<file path="src/rtl/button_debounce_pkg.sv">
// ----------------------------------------------------------------------------
// button_pkg
//   Shared definitions for the pushbutton input path.
//   - state_t : debounce FSM state encodings
//   - DEFAULT_* : timing defaults for a 12 MHz board clock
//   - cnt_width : width of a counter that must reach (cycles - 1)
// ----------------------------------------------------------------------------
package button_pkg;

  typedef enum logic [1:0] {
    S_IDLE       = 2'd0,
    S_DB_PRESS   = 2'd1,
    S_PRESSED    = 2'd2,
    S_DB_RELEASE = 2'd3
  } state_t;

  // 10 ms debounce window and 1 s long-press threshold at 12 MHz.
  localparam int unsigned DEFAULT_DEBOUNCE_CYCLES = 32'd120_000;
  localparam int unsigned DEFAULT_LONG_CYCLES     = 32'd12_000_000;

  // Counter width able to hold cycles-1; never narrower than one bit.
  function automatic int unsigned cnt_width(input int unsigned cycles);
    return (cycles < 32'd2) ? 32'd1 : $clog2(cycles);
  endfunction

endpackage

</file>
<file path="src/rtl/button_debounce_sync_2ff.sv">
// ----------------------------------------------------------------------------
// sync_2ff
//   Two-flop synchroniser for a single asynchronous input bit.
//   Ports:
//     clk   : destination clock
//     rst_n : synchronous active-low reset, loads RESET_VAL into both flops
//     d     : asynchronous input
//     q     : synchronised output (two clk edges of latency)
//   Parameter RESET_VAL lets the caller pick the idle level of the pin so
//   that leaving reset does not look like an input edge.
// ----------------------------------------------------------------------------
module sync_2ff #(
  parameter logic RESET_VAL = 1'b0
) (
  input  logic clk,
  input  logic rst_n,
  input  logic d,
  output logic q
);

  logic meta_r;
  logic sync_r;

  // Metastability flop followed by the settled output flop.
  always_ff @(posedge clk) begin
    if (!rst_n) begin
      meta_r <= RESET_VAL;
      sync_r <= RESET_VAL;
    end else begin
      meta_r <= d;
      sync_r <= meta_r;
    end
  end

  assign q = sync_r;

endmodule

</file>
<file path="src/rtl/button_debounce.sv">
// ----------------------------------------------------------------------------
// button_debounce
//   Synchronises a raw pushbutton pin, debounces it with a counter-based FSM
//   and produces a clean level, one-cycle press/release pulses, an optional
//   long-press pulse and a wrapping press counter. All outputs registered.
//
//   Ports:
//     CLK           : system clock
//     RST_N         : synchronous active-low reset
//     BTN           : raw, asynchronous, bouncing button pin
//     BTN_LEVEL     : debounced level, 1 = pressed
//     PRESS_PULSE   : one cycle on each accepted press
//     RELEASE_PULSE : one cycle on each accepted release
//     LONG_PULSE    : one cycle once per press held LONG_CYCLES after accept
//     PRESS_COUNT   : accepted presses, wraps silently
//
//   Build option: define BUTTON_LONG_PRESS_EN to include the hold counter and
//   LONG_PULSE; otherwise LONG_PULSE is constant 0 and LONG_CYCLES is unused
//   except for the parameter sanity check.
// ----------------------------------------------------------------------------
module button_debounce
  import button_pkg::*;
#(
  parameter int unsigned DEBOUNCE_CYCLES = DEFAULT_DEBOUNCE_CYCLES,
  parameter int unsigned LONG_CYCLES     = DEFAULT_LONG_CYCLES,
  parameter int unsigned ACTIVE_LOW      = 32'd1,
  parameter int unsigned COUNT_W         = 32'd8
) (
  input  logic               CLK,
  input  logic               RST_N,
  input  logic               BTN,
  output logic               BTN_LEVEL,
  output logic               PRESS_PULSE,
  output logic               RELEASE_PULSE,
  output logic               LONG_PULSE,
  output logic [COUNT_W-1:0] PRESS_COUNT
);

  localparam logic ACTIVE_BIT = (ACTIVE_LOW != 32'd0) ? 1'b1 : 1'b0;
  localparam int unsigned DW  = cnt_width(DEBOUNCE_CYCLES);
  localparam logic [DW-1:0] D_LAST = DW'(DEBOUNCE_CYCLES - 32'd1);

  if ((DEBOUNCE_CYCLES < 32'd2) || (LONG_CYCLES <= DEBOUNCE_CYCLES)) begin : g_bad_cfg
    $error("button_debounce: DEBOUNCE_CYCLES must be >= 2 and below LONG_CYCLES");
  end

  // ---------------------------------------------------------------- sync --
  logic sync_q;
  logic p;

  // Flops reset to the released pin level so reset exit is not an edge.
  sync_2ff #(
    .RESET_VAL (ACTIVE_BIT)
  ) u_sync (
    .clk   (CLK),
    .rst_n (RST_N),
    .d     (BTN),
    .q     (sync_q)
  );

  // p = 1 means pressed regardless of board polarity.
  assign p = sync_q ^ ACTIVE_BIT;

  // ----------------------------------------------------------- FSM state --
  state_t             state_r,   state_s;
  logic [DW-1:0]      dcnt_r,    dcnt_s;
  logic               level_r,   level_s;
  logic               press_r,   press_s;
  logic               release_r, release_s;
  logic [COUNT_W-1:0] count_r,   count_s;

`ifdef BUTTON_LONG_PRESS_EN
  localparam int unsigned HW = cnt_width(LONG_CYCLES);
  localparam logic [HW-1:0] H_LAST = HW'(LONG_CYCLES - 32'd1);

  logic [HW-1:0] hcnt_r,  hcnt_s;
  logic          fired_r, fired_s;
  logic          long_r,  long_s;
`endif

  // Next-state, counter and registered-output computation.
  always_comb begin
    state_s   = state_r;
    dcnt_s    = dcnt_r;
    level_s   = level_r;
    press_s   = 1'b0;
    release_s = 1'b0;
    count_s   = count_r;
`ifdef BUTTON_LONG_PRESS_EN
    hcnt_s    = hcnt_r;
    fired_s   = fired_r;
    long_s    = 1'b0;
`endif

    case (state_r)
      S_IDLE: begin
        level_s = 1'b0;
        if (p) begin
          state_s = S_DB_PRESS;
          dcnt_s  = '0;
        end else begin
          state_s = S_IDLE;
        end
      end

      S_DB_PRESS: begin
        if (!p) begin
          state_s = S_IDLE;
        end else if (dcnt_r == D_LAST) begin
          state_s = S_PRESSED;
          press_s = 1'b1;
          level_s = 1'b1;
          count_s = count_r + COUNT_W'(1);
`ifdef BUTTON_LONG_PRESS_EN
          hcnt_s  = '0;
`endif
        end else begin
          dcnt_s = dcnt_r + DW'(1);
        end
      end

      S_PRESSED: begin
`ifdef BUTTON_LONG_PRESS_EN
        // Hold counter saturates; fired flag limits LONG_PULSE to once.
        if (hcnt_r != H_LAST) begin
          hcnt_s = hcnt_r + HW'(1);
        end else begin
          hcnt_s = hcnt_r;
        end
        if ((hcnt_r == H_LAST) && !fired_r) begin
          long_s  = 1'b1;
          fired_s = 1'b1;
        end else begin
          long_s  = 1'b0;
        end
`endif
        if (!p) begin
          state_s = S_DB_RELEASE;
          dcnt_s  = '0;
        end else begin
          state_s = S_PRESSED;
        end
      end

      S_DB_RELEASE: begin
        // A bounce back to pressed keeps hcnt and the fired flag intact.
        if (p) begin
          state_s = S_PRESSED;
        end else if (dcnt_r == D_LAST) begin
          state_s   = S_IDLE;
          release_s = 1'b1;
          level_s   = 1'b0;
`ifdef BUTTON_LONG_PRESS_EN
          fired_s   = 1'b0;
`endif
        end else begin
          dcnt_s = dcnt_r + DW'(1);
        end
      end

      default: begin
        state_s = S_IDLE;
        level_s = 1'b0;
      end
    endcase
  end

  // State, counters and outputs; reset aborts any debounce/hold silently.
  always_ff @(posedge CLK) begin
    if (!RST_N) begin
      state_r   <= S_IDLE;
      dcnt_r    <= '0;
      level_r   <= 1'b0;
      press_r   <= 1'b0;
      release_r <= 1'b0;
      count_r   <= '0;
`ifdef BUTTON_LONG_PRESS_EN
      hcnt_r    <= '0;
      fired_r   <= 1'b0;
      long_r    <= 1'b0;
`endif
    end else begin
      state_r   <= state_s;
      dcnt_r    <= dcnt_s;
      level_r   <= level_s;
      press_r   <= press_s;
      release_r <= release_s;
      count_r   <= count_s;
`ifdef BUTTON_LONG_PRESS_EN
      hcnt_r    <= hcnt_s;
      fired_r   <= fired_s;
      long_r    <= long_s;
`endif
    end
  end

  assign BTN_LEVEL     = level_r;
  assign PRESS_PULSE   = press_r;
  assign RELEASE_PULSE = release_r;
  assign PRESS_COUNT   = count_r;
`ifdef BUTTON_LONG_PRESS_EN
  assign LONG_PULSE    = long_r;
`else
  assign LONG_PULSE    = 1'b0;
`endif

endmodule

</file>
<file path="config.mk">
export PLATFORM = asap7
export DESIGN_NAME = button_debounce
export DESIGN_NICKNAME = d
export VERILOG_FILES = /design/src/rtl/button_debounce_pkg.sv /design/src/rtl/button_debounce_sync_2ff.sv /design/src/rtl/button_debounce.sv
export SDC_FILE = /design/constraint.sdc
export NUM_CORES = 1
export LEC_CHECK = 0
export BUFFER_PORTS_ARGS = -buffer_cell BUFx4_ASAP7_75t_R
export CORE_UTILIZATION = 45
export CORNER = TC
export CTS_CLUSTER_DIAMETER = 8
export DETAILED_ROUTE_END_ITERATION = 16
export HOLD_SLACK_MARGIN = 10.0
export PLACE_DENSITY = 0.71
export SYNTH_ARGS = -nofsm -noshare
export SYNTH_HDL_FRONTEND = slang
export SYNTH_SLANG_ARGS = --single-unit
export TNS_END_PERCENT = 10
</file>
<file path="constraint.sdc">
# times in ps, capacitances in fF
create_clock -name CLK -period 465 [get_ports CLK]
set_input_delay 139.5 -clock CLK [delete_from_list [all_inputs] [get_ports CLK]]
set_output_delay 139.5 -clock CLK [all_outputs]
set_load 3 [all_outputs]
</file>
==> qor.csv <==
stage,metric,value,unit
run_status,status,"complete, no violations",
hold_path,worst hold endpoint,u_sync.q,
sta,total negative setup slack,0,ps
logic_synthesis,Synth Warn #,1,
die,core area,53.5,um^2
clock_network,Clock Tree Buf Depth,2,
hold_path,hold path cells,1,
critical_path,slack of the worst reg-to-reg path,82,ps
detailed_routing,post-route ant nets,0,
sta,"Slew Viols, Final",0,
power,VDD IR-drop max,1370,uV
sta,Final Cycle Share,82.4,%
global_routing,GRT Total Usage,5.87,%
die,Die Area,88.6,um^2
clock_network,H-tree depth,2,
sta,RSZ-0062 raised after global routing,false,
global_routing,pin count of the biggest net entering global routing,15,
power,Leak,0.0250,uW
detailed_routing,DR pass1 iterations,2,
die,Placement Rows,27,
global_routing,first-pass GRT wire length,669,um
detailed_routing,WL per Instance,1.47,um
critical_path,Reg2Reg Capture Point,dcnt_r[7],
sta,Final Skew,4.40,ps
critical_path,CP Data Required Time,504,ps
logic_synthesis,syn_nets,198,
final_layout,# nets final,209,
logic_synthesis,Post-Synthesis Cells,195,
placed_design,hpwl dp,280,um
final_layout,area grow syn2layout,11.0,%
final_layout,Layout Utilization,51.3,%
sta,FMAX,2.61,GHz
sta,Final setup viols,0,
clock_network,Post-CTS Hold Buffers,0,
sta,fin crit period,383,ps
placed_design,RePlAce Congestion,0.489,
global_routing,global route overflow,0,
critical_path,Crit Reg-Reg Startpoint,dcnt_r[3],
power,overall power,139,uW
clock_network,worst-skew pair later-pin latency,51,ps
global_routing,vias in the first global route,1526,
clock_network,cts repair resizes,0,
final_layout,most frequent cells in the layout,"32 x DFFHQNx1, 29 x INVx1, 13 x BUFx4",
hold_path,hold_sp,u_sync.meta_r,
die,die width,9.42,um
sta,WHS,45.5,ps
final_layout,# diodes,0,
final_layout,"commonest non-fill, non-tap cell in the layout",DFFHQNx1,
critical_path,crit path DAT,422,ps
clock_network,CTS Sinks,32,
sta,final hold violation count,0,
critical_path,CP Capture Type,flip-flop,
critical_path,Worst setup SP type,flip-flop,
clock_network,Post-CTS Setup Bufs,0,
detailed_routing,drt total wl,384,um
logic_synthesis,Cell variety after synth,27,
logic_synthesis,Synth Cell Area,24.7,um^2
logic_synthesis,sequential area share after synthesis,37.7,%
sta,worst rel slew slack,73.0,%
critical_path,"Max FO, Critical Path",12,
power,pwr dens,5050,mW/mm^2
detailed_routing,DR vias,1662,
die,Boundary Pins,15,
detailed_routing,DR vias/cell,6.37,
clock_network,CTS tree,done,
final_layout,share of layout cells above drive strength 1,27.1,%
logic_synthesis,"flops & latches, synth",32,
die,Initial Util,46.2,%
hold_path,Hold Crit Class,reg -> reg,
detailed_routing,1st-iter DRT viols,45,
sta,worst slew pin tran,86.4,ps
detailed_routing,drt drc,0,
clock_network,Root Buffer,BUFx2,
clock_network,clk slew on worst S/H paths,30,ps
logic_synthesis,Mean Syn Cell Area,0.127,um^2
clock_network,CTS Buf Count,5,
placed_design,I/O Buffers,13,
critical_path,reg2reg path depth,5,
die,Die Y,9.42,um
critical_path,Crit Path Category,reg -> reg,
run,Max-Cap Viols,0,
worst max path at each step:
stage               startpoint  cells past startpoint  slack [ps]             end
global placement     dcnt_r[3]                      5          89      dcnt_r[12]
detailed placement   dcnt_r[3]                      5          87      dcnt_r[12]
global route         dcnt_r[3]                      5          71       dcnt_r[7]
CTS                  dcnt_r[3]                      5          85       dcnt_r[7]
finish               dcnt_r[3]                      5          82       dcnt_r[7]
floorplan            dcnt_r[3]                      7         135  PRESS_COUNT[1]
critical path, cell delays in order, from the launching register on:
cell and delay [ps]:
DFFHQNx1 67, OR5x1 75, OR5x1 87, OA31x2 62, NOR2x1 39, OA31x2 37
cell families after synthesis:
family / after synthesis / share of synthesized area, %
other: 1 / 0.177
AO/OA/AOI/OAI: 42 / 20.9
flip-flops: 32 / 37.7
AND/OR/NAND/NOR: 74 / 28.0
XOR/XNOR: 6 / 4.12
buffers and inverters: 40 / 9.07
registers in the layout, summed over array words and instances, names as in the netlist:
register / count
state_r: 2
RELEASE_PULSE: 1
dcnt_r: 17
PRESS_PULSE: 1
u_sync.meta_r: 1
u_sync.q: 1
BTN_LEVEL: 1
PRESS_COUNT: 8
cell type report:
cell class,count,area (um^2)
inverters,29,1.27
tie cells,1,0.0437
well taps,54,1.57
fillers,278,26.1
flip-flops and latches,32,9.33
repair buffers,15,1.50
clock buffers,8,0.627
multi-input cells,122,13.1
cells in the mapped netlist:
| cell type | instances | area (um^2) |
|---|---|---|
| AND2x2 | 12 | 1.05 |
| AND3x1 | 10 | 0.875 |
| AND3x2 | 2 | 0.204 |
| AND4x1 | 1 | 0.102 |
| AO21x1 | 9 | 0.787 |
| AO221x1 | 2 | 0.292 |
| AO32x1 | 2 | 0.233 |
| AOI211x1 | 1 | 0.175 |
| AOI21x1 | 2 | 0.233 |
| BUFx2 | 7 | 0.510 |
| BUFx3 | 2 | 0.175 |
| BUFx6f | 2 | 0.292 |
| DFFHQNx1 | 32 | 9.33 |
| INVx1 | 29 | 1.27 |
| NAND2x1 | 5 | 0.437 |
| NOR2x1 | 11 | 0.962 |
| OA21x2 | 7 | 0.714 |
| OA31x2 | 3 | 0.656 |
| OAI21x1 | 9 | 1.05 |
| OAI22x1 | 7 | 1.02 |
| OR2x2 | 7 | 0.612 |
| OR3x1 | 7 | 0.612 |
| OR4x1 | 9 | 0.919 |
| OR5x1 | 10 | 1.17 |
| TIELOx1 | 1 | 0.0437 |
| XNOR2x1 | 4 | 0.700 |
| XNOR2x2 | 2 | 0.321 |
power by group:
part	leakage, uW	switching [uW]	internal [uW]	total [uW]
Sequential	0.00702	2.71	82.7	85.4
Combinational	0.0174	4.06	3.53	7.60
Clock	0.000614	26.8	19.0	45.8
Total	0.0250	33.5	105	139
layer usage:
metal,wire length [um],up-vias,track usage (%)
M7,0,-,0
M6,0,0,0
M5,12,0,2.29
M4,27,15,2.24
M3,178,64,10.3
M2,166,895,13.9
M1,-,688,-
per-stage QoR:
stage / setup slack (ps) / area (um^2) / std cells
3_3_place_gp: 89.2 / 26.8 / 253
4_1_cts: 84.6 / 27.5 / 261
2_1_floorplan: 135 / 24.7 / 195
3_5_place_dp: 86.8 / 26.8 / 253
6_report: 81.9 / 27.5 / 261
5_1_grt: 71.0 / 27.5 / 261
Note: power is estimated with default switching activity, not from simulation.
